[config.mk]
export PLATFORM = asap7
export DESIGN_NAME = spi_frame_ctrl
export DESIGN_NICKNAME = d
export VERILOG_FILES = /design/src/rtl/zx_spi_pkg.sv /design/src/rtl/spi_in_sync.sv /design/src/rtl/spi_frame_ctrl.sv
export SDC_FILE = /design/constraint.sdc
export NUM_CORES = 1
export LEC_CHECK = 0
export BUFFER_PORTS_ARGS = -buffer_cell BUFx2_ASAP7_75t_R
export CAP_MARGIN = 20
export CORE_MARGIN = 1
export CORE_UTILIZATION = 55
export CORNER = BC
export CTS_CLUSTER_SIZE = 10
export DETAILED_ROUTE_END_ITERATION = 8
export PLACE_DENSITY = 0.84
export SLEW_MARGIN = 20
export SYNTH_ARGS = -nofsm -noshare
export SYNTH_HDL_FRONTEND = slang
export SYNTH_SLANG_ARGS = --single-unit
export TNS_END_PERCENT = 10
[constraint.sdc]
# times in ps, capacitances in fF
create_clock -name CLK14M -period 432 [get_ports CLK14M]
set_input_delay 43.2 -clock CLK14M [delete_from_list [all_inputs] [get_ports CLK14M]]
set_output_delay 43.2 -clock CLK14M [all_outputs]
set_load 5 [all_outputs]
[src/rtl/zx_spi_pkg.sv]
// Shared definitions for the SPI2 control link into the ZX expander shadow
// registers: target address codes, frame lengths, FSM encoding and the bit
// layout of the config shadow.
package zx_spi_pkg;

  // SPI_A target codes
  localparam logic [1:0] SPI_ADR_CONFIG = 2'b00;
  localparam logic [1:0] SPI_ADR_MOUSE  = 2'b01;
  localparam logic [1:0] SPI_ADR_KMPST  = 2'b10;
  localparam logic [1:0] SPI_ADR_KBD    = 2'b11;

  // Exact frame lengths in bits
  localparam logic [5:0] LEN_CFG   = 6'd8;
  localparam logic [5:0] LEN_MOUSE = 6'd24;
  localparam logic [5:0] LEN_KMP   = 6'd8;
  localparam logic [5:0] LEN_KBD   = 6'd40;

  // Config shadow bit positions
  localparam int CFG_MOUSE     = 0;
  localparam int CFG_KBD       = 1;
  localparam int CFG_KMPSTN    = 2;
  localparam int CFG_FDD_SWAP  = 3;
  localparam int CFG_128K_LOCK = 4;
  localparam int CFG_PSG_A15   = 5;
  localparam int CFG_OUT_1     = 6;
  localparam int CFG_WAIT      = 7;

  typedef enum logic [1:0] {
    ST_IDLE  = 2'd0,
    ST_SHIFT = 2'd1,
    ST_HOLD  = 2'd2,
    ST_ABORT = 2'd3
  } spi_state_e;

  function automatic logic [5:0] frame_len(input logic [1:0] adr);
    case (adr)
      SPI_ADR_CONFIG: frame_len = LEN_CFG;
      SPI_ADR_MOUSE:  frame_len = LEN_MOUSE;
      SPI_ADR_KMPST:  frame_len = LEN_KMP;
      default:        frame_len = LEN_KBD;
    endcase
  endfunction

endpackage

[src/rtl/spi_in_sync.sv]
// Synchroniser chain for W asynchronous bits with optional rise/fall
// detection on the synchronised value.
// Ports:
//   clk_i, rst_i    : clock, synchronous active-high reset
//   d_i   [W]       : asynchronous input
//   q_o   [W]       : synchronised value (last chain stage)
//   rise_o/fall_o   : one-cycle edge strobes (tied 0 when EDGE == 0)
module spi_in_sync #(
  parameter int   STAGES  = 2,
  parameter int   W       = 1,
  parameter bit   EDGE    = 1'b1,
  parameter logic RST_VAL = 1'b0
) (
  input  logic         clk_i,
  input  logic         rst_i,
  input  logic [W-1:0] d_i,
  output logic [W-1:0] q_o,
  output logic [W-1:0] rise_o,
  output logic [W-1:0] fall_o
);

  logic [STAGES-1:0][W-1:0] chain_q;

  always_ff @(posedge clk_i) begin
    if (rst_i) chain_q <= {(STAGES*W){RST_VAL}};
    else       chain_q <= {chain_q[STAGES-2:0], d_i};
  end

  assign q_o = chain_q[STAGES-1];

  generate
    if (EDGE) begin : g_edge
      logic [W-1:0] prev_q;
      always_ff @(posedge clk_i) begin
        if (rst_i) prev_q <= {W{RST_VAL}};
        else       prev_q <= q_o;
      end
      assign rise_o = q_o & ~prev_q;
      assign fall_o = ~q_o & prev_q;
    end else begin : g_no_edge
      assign rise_o = '0;
      assign fall_o = '0;
    end
  endgenerate

endmodule

[src/rtl/spi_frame_ctrl.sv]
// SPI2 frame sequencer: synchronises the SPI link, shifts one frame per
// NSS-low window, checks its exact length and commits it atomically to the
// addressed shadow register once the Z80 is not mid-read.
// Ports:
//   CLK14M, RST                 : clock, synchronous active-high reset
//   SPI_SCK/NSS/MOSI, SPI_A[2]  : asynchronous SPI link + target select
//   BUS_BUSY                    : Z80 read of a shadow-backed port in flight
//   CFG_Q/MOUSE_Q/KMP_Q/KBD_Q   : shadow registers
//   UPD[4]                      : one-hot commit strobe
//   FRAME_ERR, ERR_CNT          : reject pulse and its saturating count
module spi_frame_ctrl
  import zx_spi_pkg::*;
#(
  parameter int SYNC_STAGES = 2,
  parameter int TIMEOUT     = 4095,
  parameter int ERR_W       = 8
) (
  input  logic             CLK14M,
  input  logic             RST,
  input  logic             SPI_SCK,
  input  logic             SPI_NSS,
  input  logic             SPI_MOSI,
  input  logic [1:0]       SPI_A,
  input  logic             BUS_BUSY,
  output logic [7:0]       CFG_Q,
  output logic [23:0]      MOUSE_Q,
  output logic [7:0]       KMP_Q,
  output logic [39:0]      KBD_Q,
  output logic [3:0]       UPD,
  output logic             FRAME_ERR,
  output logic [ERR_W-1:0] ERR_CNT
);

  localparam int TO_W = $clog2(TIMEOUT + 1);

  // ---------------- input synchronisers ----------------
  logic       sck_s, sck_rise, sck_fall_unused;
  logic       nss_s, nss_rise, nss_fall;
  logic       mosi_s, mosi_rise_unused, mosi_fall_unused;
  logic [1:0] a_s, a_rise_unused, a_fall_unused;

  spi_in_sync #(.STAGES(SYNC_STAGES), .W(1), .EDGE(1'b1)) u_sync_sck (
    .clk_i(CLK14M), .rst_i(RST), .d_i(SPI_SCK),
    .q_o(sck_s), .rise_o(sck_rise), .fall_o(sck_fall_unused)
  );

  // Resets low so a frame already in progress at reset release is never
  // seen as a falling edge.
  spi_in_sync #(.STAGES(SYNC_STAGES), .W(1), .EDGE(1'b1)) u_sync_nss (
    .clk_i(CLK14M), .rst_i(RST), .d_i(SPI_NSS),
    .q_o(nss_s), .rise_o(nss_rise), .fall_o(nss_fall)
  );

  spi_in_sync #(.STAGES(SYNC_STAGES), .W(1), .EDGE(1'b0)) u_sync_mosi (
    .clk_i(CLK14M), .rst_i(RST), .d_i(SPI_MOSI),
    .q_o(mosi_s), .rise_o(mosi_rise_unused), .fall_o(mosi_fall_unused)
  );

  spi_in_sync #(.STAGES(SYNC_STAGES), .W(2), .EDGE(1'b0)) u_sync_a (
    .clk_i(CLK14M), .rst_i(RST), .d_i(SPI_A),
    .q_o(a_s), .rise_o(a_rise_unused), .fall_o(a_fall_unused)
  );

  // ---------------- state ----------------
  spi_state_e       state_q, state_d;
  logic [1:0]       addr_q, addr_d;
  logic [39:0]      shift_q, shift_d;
  logic [5:0]       cnt_q, cnt_d;
  logic [TO_W-1:0]  to_q, to_d;
  logic             drop_q, drop_d;   // a frame started while in HOLD
  logic [7:0]       cfg_q, cfg_d;
  logic [23:0]      mouse_q, mouse_d;
  logic [7:0]       kmp_q, kmp_d;
  logic [39:0]      kbd_q, kbd_d;
  logic [3:0]       upd_q, upd_d;
  logic             ferr_q, ferr_d;
  logic [ERR_W-1:0] err_cnt_q, err_cnt_d;

  logic             bit_in;
  logic [5:0]       cnt_inc;

  // Keyboard frames are sent active-low on the wire.
  assign bit_in  = (addr_q == SPI_ADR_KBD) ? ~mosi_s : mosi_s;
  assign cnt_inc = (cnt_q == 6'd63) ? cnt_q : cnt_q + 6'd1;

  always_comb begin
    state_d = state_q;
    addr_d  = addr_q;
    shift_d = shift_q;
    cnt_d   = cnt_q;
    to_d    = to_q;
    drop_d  = drop_q;
    cfg_d   = cfg_q;
    mouse_d = mouse_q;
    kmp_d   = kmp_q;
    kbd_d   = kbd_q;
    upd_d   = '0;
    ferr_d  = 1'b0;

    case (state_q)
      ST_IDLE: begin
        if (nss_fall) begin
          addr_d  = a_s;
          shift_d = '0;
          cnt_d   = '0;
          to_d    = '0;
          drop_d  = 1'b0;
          state_d = ST_SHIFT;
        end
      end

      ST_SHIFT: begin
        if (sck_rise) begin
          shift_d = {shift_q[38:0], bit_in};
          cnt_d   = cnt_inc;
          to_d    = '0;
        end else begin
          to_d = to_q + 1'b1;
        end
        // Length check uses cnt_d so a final SCK coincident with NSS rise
        // is counted.
        if (nss_rise) begin
          if (cnt_d == frame_len(addr_q)) begin
            state_d = ST_HOLD;
          end else begin
            ferr_d  = 1'b1;
            state_d = ST_IDLE;
          end
        end else if (!sck_rise && to_q == TO_W'(TIMEOUT - 1)) begin
          ferr_d  = 1'b1;
          state_d = ST_ABORT;
        end
      end

      ST_HOLD: begin
        if (nss_fall) begin
          ferr_d = 1'b1;
          drop_d = 1'b1;
        end
        if (!BUS_BUSY) begin
          case (addr_q)
            SPI_ADR_CONFIG: cfg_d   = shift_q[7:0];
            SPI_ADR_MOUSE:  mouse_d = shift_q[23:0];
            SPI_ADR_KMPST:  kmp_d   = shift_q[7:0];
            default:        kbd_d   = shift_q;
          endcase
          upd_d[addr_q] = 1'b1;
          state_d = (drop_q || nss_fall) ? ST_ABORT : ST_IDLE;
        end
      end

      ST_ABORT: begin
        if (nss_s) state_d = ST_IDLE;
      end

      default: state_d = ST_IDLE;
    endcase

    err_cnt_d = err_cnt_q;
    if (ferr_d && (err_cnt_q != {ERR_W{1'b1}})) err_cnt_d = err_cnt_q + 1'b1;
  end

  always_ff @(posedge CLK14M) begin
    if (RST) begin
      state_q   <= ST_IDLE;
      addr_q    <= '0;
      shift_q   <= '0;
      cnt_q     <= '0;
      to_q      <= '0;
      drop_q    <= 1'b0;
      cfg_q     <= '0;
      mouse_q   <= '0;
      kmp_q     <= '0;
      kbd_q     <= '0;
      upd_q     <= '0;
      ferr_q    <= 1'b0;
      err_cnt_q <= '0;
    end else begin
      state_q   <= state_d;
      addr_q    <= addr_d;
      shift_q   <= shift_d;
      cnt_q     <= cnt_d;
      to_q      <= to_d;
      drop_q    <= drop_d;
      cfg_q     <= cfg_d;
      mouse_q   <= mouse_d;
      kmp_q     <= kmp_d;
      kbd_q     <= kbd_d;
      upd_q     <= upd_d;
      ferr_q    <= ferr_d;
      err_cnt_q <= err_cnt_d;
    end
  end

  assign CFG_Q     = cfg_q;
  assign MOUSE_Q   = mouse_q;
  assign KMP_Q     = kmp_q;
  assign KBD_Q     = kbd_q;
  assign UPD       = upd_q;
  assign FRAME_ERR = ferr_q;
  assign ERR_CNT   = err_cnt_q;

endmodule
**Word-level counts from Yosys, hierarchy flattened**

Cells that the tools add are included.

- Output and inout port bits: 93
- Bits in registers: 168
- Input bits: 8
- Logic and storage cells: 108

- Add/sub/neg operators: 3
- Eq/ne operators: 16
- Bitwise gates (word level): 10
- Muxes and demuxes: 33
- Reductions and logical operators: 21
- $lt $le $gt $ge: 2

Operators with widths:

| cell | number |
|---|---|
| two-way mux 40 bit | 2 |
| case mux 40 bit (2 select lines) | 1 |
| two-way mux 6 bit | 6 |
| two-way mux 12 bit | 2 |
| case mux 12 bit (2 select lines) | 1 |
| case mux 6 bit (2 select lines) | 2 |
| AND reduction 3 bit | 6 |
| two-way mux 2 bit | 7 |
| adder 12 x 1 -> 12 bit (second input constant) | 1 |
| == test 12 bit (second input constant) | 1 |
| adder 8 x 1 -> 8 bit (second input constant) | 1 |
| == test 2 bit (second input constant) | 4 |
| two-way mux 1 bit | 8 |
| inequality test 2 bit (second input constant) | 4 |
| inequality test 8 bit (second input constant) | 1 |
| case mux 2 bit (4 select lines) | 1 |
| inverter 1 bit | 7 |
| adder 6 x 1 -> 6 bit (second input constant) | 1 |
| == test 6 bit | 1 |
| == test 6 bit (second input constant) | 1 |
| OR reduction 3 bit | 2 |
| == test 2 x 1 -> 1 bit (second input constant) | 2 |
| zero test 2 bit | 2 |
| case mux 1 bit (2 select lines) | 2 |
| other kinds (13) | 19 |

**Depth between registers and ports, before layout**

Gate-level depths: netlist (run 1).

- Depth in word-level cells: 10
- Gate-level depth with buffers: 8
- Mapped depth without buffers: 7

**Hierarchy**

A second synthesis (run 1) with hierarchy kept.

- Cell total of the unflattened synthesis: 752
- Area total of the unflattened synthesis: 100.923 µm²

By module, submodules not included:

| module | seq. area each (µm²) | cells each | area each (µm²) | instances |
|---|---|---|---|---|
| spi_frame_ctrl | 45.490 | 705 | 94.551 | 1 |
| spi_in_sync (u_sync_nss ...) | 0.875 | 10 | 1.502 | 2 |
| spi_in_sync (u_sync_a) | 1.166 | 18 | 2.260 | 1 |
| spi_in_sync (u_sync_mosi) | 0.583 | 9 | 1.108 | 1 |

**Worst setup path before layout (run 1)**

No wires, ideal clock.

- Kind: reg-to-reg
- Start: register cnt_q[1]
- End: register err_cnt_q[1], in the netlist ERR_CNT[1]
- Arrival: 243.9 ps
- Data required time: 421.9 ps
- Buffers on the path: 1
- Period minus slack after synthesis: 254.0 ps
- Cell stages (with the launch flop): 9
- Setup time: 10.1 ps
- Path slack: 178.0 ps
- Cell sequence: DFFHQNx1 > BUFx6f > OR4x2 > OR4x2 > AO21x1 > AO221x2 > OR2x6 > AO221x1 > OA211x2

- Longest elaborated chain between the ends: 9
- Elaborated cells between the ends (all ways): 10
- Those cells by class: add/sub (1); eq/ne (2); mux (6); reduce/logical (1)

Ends and longest elaborated chain:

| what | RTL line | source |
|---|---|---|
| from (decl) | spi_frame_ctrl.sv:68 | `logic [5:0] cnt_q, cnt_d;` |
| from (signal assigned) | spi_frame_ctrl.sv:182 | `cnt_q <= cnt_d;` |
| adder 6 x 1 -> 6 bit or == test 6 bit (tied branches) | spi_frame_ctrl.sv:84 | `assign cnt_inc = (cnt_q == 6'd63) ? cnt_q : cnt_q + 6'd1;` |
| two-way mux 6 bit | spi_frame_ctrl.sv:84 |  |
| two-way mux 6 bit (*) | spi_frame_ctrl.sv:113 | `if (sck_rise) begin` |
| two-way mux 6 bit (*) | spi_frame_ctrl.sv:100 | `case (state_q)` |
| == test 6 bit (*) | spi_frame_ctrl.sv:123 | `if (cnt_d == frame_len(addr_q)) begin` |
| two-way mux 1 bit (*) | spi_frame_ctrl.sv:123 |  |
| two-way mux 1 bit (*) | spi_frame_ctrl.sv:122 | `if (nss_rise) begin` |
| case mux 1 bit (2 select lines) (*) | spi_frame_ctrl.sv:100 |  |
| logical AND 1 bit (*) | spi_frame_ctrl.sv:160 | `if (ferr_d && (err_cnt_q != {ERR_W{1'b1}})) err_cnt_d = err_cnt_q + 1'b1;` |
| to (signal assigned) | spi_frame_ctrl.sv:191 | `err_cnt_q <= err_cnt_d;` |
| to (decl) | spi_frame_ctrl.sv:77 | `logic [ERR_W-1:0] err_cnt_q, err_cnt_d;` |

Every way passes the cells marked *; elsewhere a longest branch is shown, timed or not. The select of a mux whose other input is x is not followed.
A chain may end at the register's enable or synchronous reset.

**Worst setup path in the final report (run 1)**

- Start: register state_q[0]
- End: register kbd_q[31], in the netlist KBD_Q[31]

- Longest elaborated chain between the ends: 2

Ends and longest elaborated chain:

| what | RTL line | source |
|---|---|---|
| from (decl) | spi_frame_ctrl.sv:65 | `spi_state_e state_q, state_d;` |
| from (signal assigned) | spi_frame_ctrl.sv:179 | `state_q <= state_d;` |
| == test 2 bit | spi_frame_ctrl.sv:100 |  |
| AND reduction 3 bit (no source line) | n/a |  |
| to (signal assigned) | spi_frame_ctrl.sv:188 | `kbd_q <= kbd_d;` |
| to (decl) | spi_frame_ctrl.sv:74 | `logic [39:0] kbd_q, kbd_d;` |

No other way between the ends.

==> impl_results.md, run 1 <==
* Clock power frac at 45.3%
* Final setup vio count at 0
* I/O Buffers at 100
* HPWL after DPL at 1.31 mm
* Mapped cell area at 105 µm²
* Initial drt markers at 211
* Final hold violations at 0
* Routed len/inst at 1.96 µm
* Final max-slew violation count at 0
* Clock Path Buffers at 2
* Sequential cell area fraction in the yosys report at 46.6%
* Clock slew at reported path FFs at 14 ps
* # diodes at 0
* Net count, final at 878
* P_leak at 78.3 nW
* Combinational share of power at 7.7%
* Fill cells at 880
* Worst vdd rail ir drop at 4.33 mV
* Tmin final at 316 ps
* Synth cell types at 39
* Worst slew margin relative to its limit at 57.3%
* Fin cells at 983
* Endpoint class of the critical path: flop
* Via density at 7.29
* Mean Syn Cell Area at 0.133 µm²
* Initial core utilization at 56.6%
* Cells after Synth at 792
* Die W at 15.8 µm
* Post-synth top area share at 46.6%
* Setup repair bufs after CTS at 0
* Worst skew pair latency at 63 ps
* Fraction of layout cells with a size suffix above 1 at 34.7%
* P&R area growth vs syn at 12.5%
* IO Pins at 101
* Outcome: complete, no violations
* Total gr overflow at 0
* Cell area power density at 11,000 nW/µm²
* Number of global-route vias before repair at 6,659
* Critical Path RT at 486 ps
* Vias at 7,170
* Setup CP Type: reg -> reg
* Clk root buf: BUFx4
* Seq cells post-synth at 168
* Num CTS Buffers at 17
* DR pass1 iterations at 4
* Area leader, netlist: DFFHQNx1
* Inst Count DP at 941
* Setup_tns at 0 ps
* Max Cap Viol at 0
* NetSw at 0.000328 W
* Min-delay worst type: in -> reg
* Core Rows at 50
* Syn Nets at 800
* Reg power frac at 47.1%
* Multi-input logic area at 45.0 µm²
* Hold-fix buffers at CTS at 5
* Synth top area cells: DFFHQNx1, OA211x2, INVx1
* Aggregate global-route resource usage at 9.55%
* CP Launch Type: flop
* Sw Ratio at 25.3%
* Antenna-violating nets left at 0
* Die Ht at 15.8 µm
* Worst Path Max Fanout at 41
* Sequential cell area at 49.0 µm²
* # resized after CTS at 0
* DRT Wirelength at 1.93 mm
* DIE AREA at 250 µm²
* First-pass GRT wire length at 3.14 mm
* Worst slew pin tran at 137 ps
* Setup skew after layout at 4.37 ps
* Pin count of the biggest net entering global routing at 62
* GP Congestion at 0.583
* Cell-internal power at 0.000970 W
* Data arrival, critical path at 370 ps
* # DRC at 0
* Max Fclk at 3160 MHz
* H-tree levels at 4
* Syn. warnings at 1
* # clock sinks at 168
* Unrepaired setup endpoints after global routing: no
* Period utilization at 73.2%
* Core Box Area at 186 µm²
* TritonCTS clock tree: built
power groups by stage:
stage                     sequential (W)  combinational [W]  clock (W)
after global placement          0.000631          0.0000963          0
after detailed placement        0.000631          0.0000973          0
final                           0.000611          0.0000996   0.000588
after CTS                       0.000612          0.0000987   0.000591
after floorplan                 0.000626          0.0000937          0
after global routing            0.000612           0.000104   0.000610
worst paths after layout:
kind	cells after the start	slack, ps	startpoint	endpoint
worst min-delay path	4	15	SPI_MOSI	u_sync_mosi.chain_q[0]$_SDFF_PP0_
worst max-delay path	7	116	state_q[0]$_SDFFE_PP0P_	KBD_Q[31]$_SDFFE_PP0P_
worst min register to register	1	31	u_sync_a.chain_q[0]$_SDFF_PP0_	u_sync_a.q_o[0]$_SDFF_PP0_
worst max register to register	7	116	state_q[0]$_SDFFE_PP0P_	KBD_Q[31]$_SDFFE_PP0P_
worst max-delay path: stages, from the launching register on:
cell,delay [ps]
DFFHQNx1,61
INVx1,47
OR3x1,18
BUFx3,30
NOR2x1,49
BUFx6f,32
NAND2x1,19
OA211x2,22
cells by family after synthesis:
logic type	after synthesis	synth area share [%]
XOR/XNOR	3	0.458
buffers and inverters	201	10.6
flip-flops	168	46.6
AO/OA/AOI/OAI	221	25.0
AND/OR/NAND/NOR	199	17.3
sequential cells by signal (all words and copies together) (netlist names), 2 cells and up:
name / cells
KBD_Q: 40
shift_q: 40
MOUSE_Q: 24
to_q: 12
CFG_Q: 8
ERR_CNT: 8
KMP_Q: 8
cnt_q: 6
UPD: 4
addr_q: 2
state_q: 2
u_sync_a.chain_q: 2
u_sync_a.q_o: 2
layout by cell type, fill, tap and decap left out, drive strengths merged, types with 5 or more instances in the layout:
master / Yosys / final
AND2: 15 / 15
AND3: 14 / 14
AND4: 8 / 8
AND5: 5 / 5
AO21: 39 / 39
AO32: 5 / 5
AOI21: 8 / 8
AOI211: 5 / 5
BUF: 58 / 139
DFFHQN: 168 / 168
INV: 143 / 151
NAND2: 50 / 50
NOR2: 29 / 29
OA21: 24 / 24
OA211: 91 / 91
OAI21: 5 / 5
OAI22: 35 / 35
OR2: 10 / 10
OR3: 56 / 56
OR4: 7 / 7
stage by stage:
| step | utilization, % | hold WS (ps) | cell area (µm²) | power (W) | setup slack (ps) |
|---|---|---|---|---|---|
| 2_1_floorplan | - | 32.8 | 105 | 0.000719 | 178 |
| 3_3_place_gp | 59.8 | 32.9 | 111 | 0.000727 | 137 |
| 3_5_place_dp | 59.8 | 33.1 | 111 | 0.000728 | 132 |
| 4_1_cts | 63.5 | 1.24 | 118 | 0.00130 | 134 |
| 5_1_grt | 63.7 | 10.1 | 118 | 0.00133 | 106 |
| 6_report | 63.7 | 14.5 | 118 | 0.00130 | 116 |
synthesized netlist by cell type:
cell type	count
AND2x2	15
AND3x1	14
AND4x1	7
AND4x2	1
AND5x1	5
AO21x1	39
AO221x1	2
AO221x2	1
AO31x2	1
AO32x1	5
AOI211x1	5
AOI21x1	8
AOI22x1	1
BUFx2	51
BUFx4f	1
BUFx6f	2
BUFx8	4
DFFHQNx1	168
INVx1	142
INVx8	1
NAND2x1	50
NAND3x1	1
NOR2x1	29
NOR3x1	1
OA211x2	91
OA21x2	24
OA221x2	1
OA31x2	3
OAI21x1	5
OAI22x1	35
OR2x2	7
OR2x4	2
OR2x6	1
OR3x1	54
OR3x2	2
OR4x1	4
OR4x2	3
OR5x1	3
XNOR2x2	3
cell type report:
type	instances	area share [%]
clock buffer	22	4.08
timing repair buffer	117	7.34
multi-input combinational	423	38.0
tap	100	2.46
clock inverter	10	1.31
inverter	143	5.38
sequential	168	41.4
layer usage:
layer  wire length [µm]  track usage, %  vias to the layer above
M7                    0               0                        -
M2                  748            22.5                     3813
M4                  209            2.89                       72
M3                  913            18.4                      442
M1                    -               -                     2843
M6                    0               0                        0
M5                   56            2.81                        0
No activity file was read; power rests on OpenSTA's default activity.
==> inputs of run 2 (changes only) <==
- clock period: 432 -> 310 ps (I/O delays scaled with it)
==> impl_results.md, run 2 (same netlist as run 1, synthesis figures left out) <==
* Outcome: complete, no violations
* NetSw at 0.000463 W
* Sw Ratio at 25.7%
* Via density at 7.25
* Tmin final at 270 ps
* Vias at 7,204
* Endpoint class of the critical path: flop
* Clock slew at reported path FFs at 13 ps
* Unrepaired setup endpoints after global routing: no
* Initial drt markers at 230
* Initial core utilization at 56.6%
* Net count, final at 888
* Clock Path Buffers at 2
* IO Pins at 101
* Die Ht at 15.8 µm
* Routed len/inst at 1.95 µm
* HPWL after DPL at 1.30 mm
* # DRC at 0
* Antenna-violating nets left at 0
* # resized after CTS at 0
* I/O Buffers at 100
* Critical Path RT at 357 ps
* Fill cells at 914
* Pin count of the biggest net entering global routing at 44
* Max Cap Viol at 0
* Setup repair bufs after CTS at 0
* Fraction of layout cells with a size suffix above 1 at 35.4%
* TritonCTS clock tree: built
* Max Fclk at 3700 MHz
* Period utilization at 87.1%
* Die W at 15.8 µm
* Cell-internal power at 0.00134 W
* Core Rows at 50
* Commonest non-fill, non-tap cell in the layout: DFFHQNx1
* Setup CP Type: reg -> reg
* Combinational share of power at 8.2%
* Commonest non-fill, non-tap cells in the layout: DFFHQNx1, INVx1, BUFx2, OA211x2, OR3x1
* Final hold violations at 0
* Core Box Area at 186 µm²
* Worst Path Max Fanout at 34
* Final setup vio count at 0
* Clk root buf: BUFx4
* First-pass GRT wire length at 3.10 mm
* Setup_tns at 0 ps
* DIE AREA at 250 µm²
* Num CTS Buffers at 17
* CP Launch Type: flop
* P&R area growth vs syn at 13.3%
* Hold_ws at 4.33 ps
* Worst slew pin tran at 127 ps
* DRT Wirelength at 1.94 mm
* P_leak at 79.1 nW
* Total gr overflow at 0
* Final max-slew violation count at 0
* H-tree levels at 4
* # clock sinks at 168
* Min-delay worst type: in -> reg
* Number of global-route vias before repair at 6,661
* Reg power frac at 47.1%
* DR pass1 iterations at 4
* Worst slew margin relative to its limit at 60.3%
* Cell area power density at 15,100 nW/µm²
* Worst vdd rail ir drop at 5.67 mV
* # diodes at 0
* GP Congestion at 0.582
* Data arrival, critical path at 317 ps
* Worst skew pair latency at 62 ps
* Power, Total at 0.00180 W
* Clock power frac at 44.7%
* Setup skew after layout at 4.13 ps
* Aggregate global-route resource usage at 9.47%
[run 2: changes by cell type in the layout (fill, tap and decap cells not counted)]
cell / delta
INVx6: -2
INVx5: +1
BUFx2: +5
BUFx12: -1
INVx8: +1
BUFx6f: +3
BUFx3: +3
[run 2: metrics by stage]
stage / instance area, µm² / instances / setup WS [ps] / utilization [%]
floorplan: 105 / 792 / 56.0 / -
global placement: 112 / 947 / 43.3 / 60.2
detailed placement: 112 / 947 / 40.4 / 60.2
CTS: 119 / 992 / 44.9 / 64.1
global route: 119 / 993 / 37.6 / 64.1
finish: 119 / 993 / 40.0 / 64.1
[run 2: worst paths after layout]
path                                                     start                              to  slack, ps  cells past startpoint
worst max-delay path                   state_q[0]$_SDFFE_PP0P_        shift_q[33]$_SDFFE_PP0P_         40                      7
worst min-delay path                                  SPI_A[0]  u_sync_a.chain_q[0]$_SDFF_PP0_          4                      4
worst max register to register         state_q[0]$_SDFFE_PP0P_        shift_q[33]$_SDFFE_PP0P_         40                      7
worst min register to register  u_sync_a.chain_q[1]$_SDFF_PP0_      u_sync_a.q_o[1]$_SDFF_PP0_         31                      1
[run 2: repair_timing]
action,in CTS,in global routing
hold endpoints to repair,9,1
setup endpoints to repair,0,0
hold buffers,13,1
[run 2: final cells by class]
type | count | area (µm²) | share of cell area [%]
Clock buffer | 22 | 4.67 | 3.91
Multi-Input combinational cell | 423 | 45.0 | 37.8
Tap cell | 100 | 2.92 | 2.45
Clock inverter | 10 | 1.56 | 1.31
Sequential cell | 168 | 49.0 | 41.1
Timing Repair Buffer | 127 | 9.68 | 8.12
Inverter | 143 | 6.37 | 5.35
[run 2: metal layers]
layer / part of all wire, % / up-vias / track usage [%] / wire length (µm)
M1: - / 2863 / - / -
M2: 38 / 3812 / 22.2 / 744
M3: 48 / 460 / 18.4 / 928
M4: 11 / 69 / 3.01 / 213
M5: 2.5 / 0 / 2.56 / 49
M6: 0 / 0 / 0 / 0
M7: 0 / - / 0 / 0
[run 2: worst max-delay path, cell delays in order (launching register included)]
cell,delay [ps]
DFFHQNx1,36
BUFx3,21
INVx1,32
AND2x2,33
AND2x2,25
OR3x1,22
BUFx3,34
OAI22x1,23
[run 2: power groups by stage]
stage               logic, W  registers, W  clock network, W
finish              0.000147      0.000849          0.000806
global route        0.000153      0.000849          0.000837
CTS                 0.000146      0.000849          0.000810
detailed placement  0.000142      0.000876                 0
global placement    0.000141      0.000876                 0
floorplan           0.000130      0.000872                 0
==> inputs of run 3 (changes only) <==
- RECOVER_POWER: default -> 25
==> impl_results.md, run 3 (same netlist as run 1, synthesis figures left out) <==
* Clk root buf: BUFx4
* Crit-path slowest cell: DFFHQNx1
* Worst slew margin relative to its limit at 37.9%
* Worst Reg-to-Reg Cells at 7
* Commonest non-fill, non-tap cell in the layout: DFFHQNx1
* Reg2reg end: ERR_CNT[1]$_SDFFE_PP0P_
* HPWL after DPL at 1.30 mm
* # resized after CTS at 0
* Worst vdd rail ir drop at 5.68 mV
* Max Cap Viol at 0
* Core Box Area at 186 µm²
* # diodes at 0
* Final hold violations at 0
* Net count, final at 888
* Clock Path Buffers at 2
* Cell area power density at 15,100 nW/µm²
* Initial core utilization at 56.6%
* # clock sinks at 168
* Vias at 7,208
* Wire length on M3 at 925 µm
* Crit path buf inv count at 0
* Antenna-violating nets left at 0
* Hold-critical path depth at 4
* GP Congestion at 0.582
* Die Ht at 15.8 µm
* CP Launch Type: flop
* DR pass1 iterations at 4
* H-tree levels at 4
* First-pass GRT wire length at 3.10 mm
* DRT Wirelength at 1.92 mm
* Final setup vio count at 0
* Cell mode on critical path: OR4x2
* Min-Delay Startpoint: SPI_A[0]
* Final worst slack at 42.3 ps
* Max Fclk at 3730 MHz
* Setup skew after layout at 4.16 ps
* IO Pins at 101
* Period utilization at 86.4%
* Worst slew pin tran at 199 ps
* Clock slew at reported path FFs at 13 ps
* M2 wire length at 732 µm
* Fin cells at 993
* Data arrival, critical path at 325 ps
* Setup WS pre-CTS at 40.4 ps
* WHS Endpoint: u_sync_a.chain_q[0]$_SDFF_PP0_
* Via density at 7.26
* Total gr overflow at 0
* Initial drt markers at 227
* Routed wl M4 at 216 µm
* CP delay by family, top: simple AND/OR/NAND/NOR gates
* Setup CP Type: reg -> reg
* Slack of the worst reg-to-reg path at 42 ps
* Number of global-route vias before repair at 6,661
* I/O Buffers at 100
* Commonest non-fill, non-tap cells in the layout: DFFHQNx1, INVx1, BUFx2, OA211x2, OR3x1
* Max layer used: M5
* DIE AREA at 250 µm²
* Tmin final at 268 ps
* Critical Path RT at 368 ps
* End-of-flow core utilization at 64.1%
* CP Cell Sequence: OR4x2 > OR4x2 > AO21x1 > AO221x2 > OR2x6 > AO221x1 > OA211x2
* Die W at 15.8 µm
* Endpoint class of the critical path: flop
* TritonCTS clock tree: built
* RR Startpoint: cnt_q[0]$_SDFFE_PP0P_
* Pin count of the biggest net entering global routing at 44
* Final max-slew violation count at 0
* Outcome: complete, no violations
* Inst Count DP at 947
* Num CTS Buffers at 17
* Critical path's largest stage delay at 55 ps
* Routed len/inst at 1.94 µm
* Setup_tns at 0 ps
* # DRC at 0
* P&R area growth vs syn at 13.2%
* Min-delay worst type: in -> reg
* CP Depth at 7
* Core Rows at 50
* Worst skew pair latency at 63 ps
* Worst Path Max Fanout at 7
* Aggregate global-route resource usage at 9.47%
* Fraction of layout cells with a size suffix above 1 at 35.3%
* Unrepaired setup endpoints after global routing: no
* P_leak at 79.0 nW
-- run 3: changes by cell type in the layout (fill, tap and decap cells not counted) --
cell	delta
BUFx2	+2
BUFx3	-1
BUFx6f	-1
INVx1	+1
INVx2	-1
-- run 3: repair_timing --
action,4_1_cts,5_1_grt
hold buffers,13,1
setup buffers,0,0
endpoints found under the hold margin,9,1
endpoints found under the setup margin,0,0
-- run 3: how the worst max path moves through the flow --
stage,start,endpoint,slack [ps]
5_1_grt,cnt_q[0]$_SDFFE_PP0P_,ERR_CNT[1]$_SDFFE_PP0P_,37
3_3_place_gp,cnt_q[0]$_SDFFE_PP0P_,ERR_CNT[1]$_SDFFE_PP0P_,43
4_1_cts,cnt_q[0]$_SDFFE_PP0P_,ERR_CNT[1]$_SDFFE_PP0P_,45
3_5_place_dp,cnt_q[0]$_SDFFE_PP0P_,ERR_CNT[2]$_SDFFE_PP0P_,40
6_report,cnt_q[0]$_SDFFE_PP0P_,ERR_CNT[1]$_SDFFE_PP0P_,42
2_1_floorplan,cnt_q[1]$_SDFFE_PP0P_,ERR_CNT[1]$_SDFFE_PP0P_,56
-- run 3: cell type report --
| cell class | count | area, µm² |
|---|---|---|
| clock buffer | 22 | 4.67 |
| clock inverter | 10 | 1.56 |
| sequential | 168 | 49.0 |
| timing repair buffer | 127 | 9.59 |
| multi-input combinational | 423 | 45.0 |
| fill | 915 | 66.8 |
| tap | 100 | 2.92 |
| inverter | 143 | 6.36 |
-- run 3: power by group --
part,switching (W),internal [W],total [W]
clock,0.000354,0.000452,0.000806
combinational,0.0000958,0.0000506,0.000146
sequential,0.0000130,0.000836,0.000849
total,0.000463,0.00134,0.00180
-- run 3: routing by layer --
| layer | up-vias | global-route usage, % |
|---|---|---|
| M1 | 2863 | - |
| M2 | 3795 | 22.2 |
| M3 | 480 | 18.4 |
| M4 | 70 | 3.01 |
| M5 | 0 | 2.56 |
| M6 | 0 | 0 |
| M7 | - | 0 |
-- run 3: stage by stage --
stage / power, W / hold slack (ps) / area (µm²)
detailed placement: 0.00102 / 33.4 / 112
global placement: 0.00102 / 33.1 / 112
floorplan: 0.00100 / 32.8 / 105
global route: 0.00184 / 0.336 / 119
CTS: 0.00181 / 1.16 / 119
finish: 0.00180 / 4.15 / 119
-- run 3: worst register-to-register path, stage delays in order (launching register included) --
cell and delay, ps:
DFFHQNx1 55, OR4x2 48, OR4x2 42, AO21x1 22, AO221x2 30, OR2x6 23, AO221x1 20, OA211x2 25
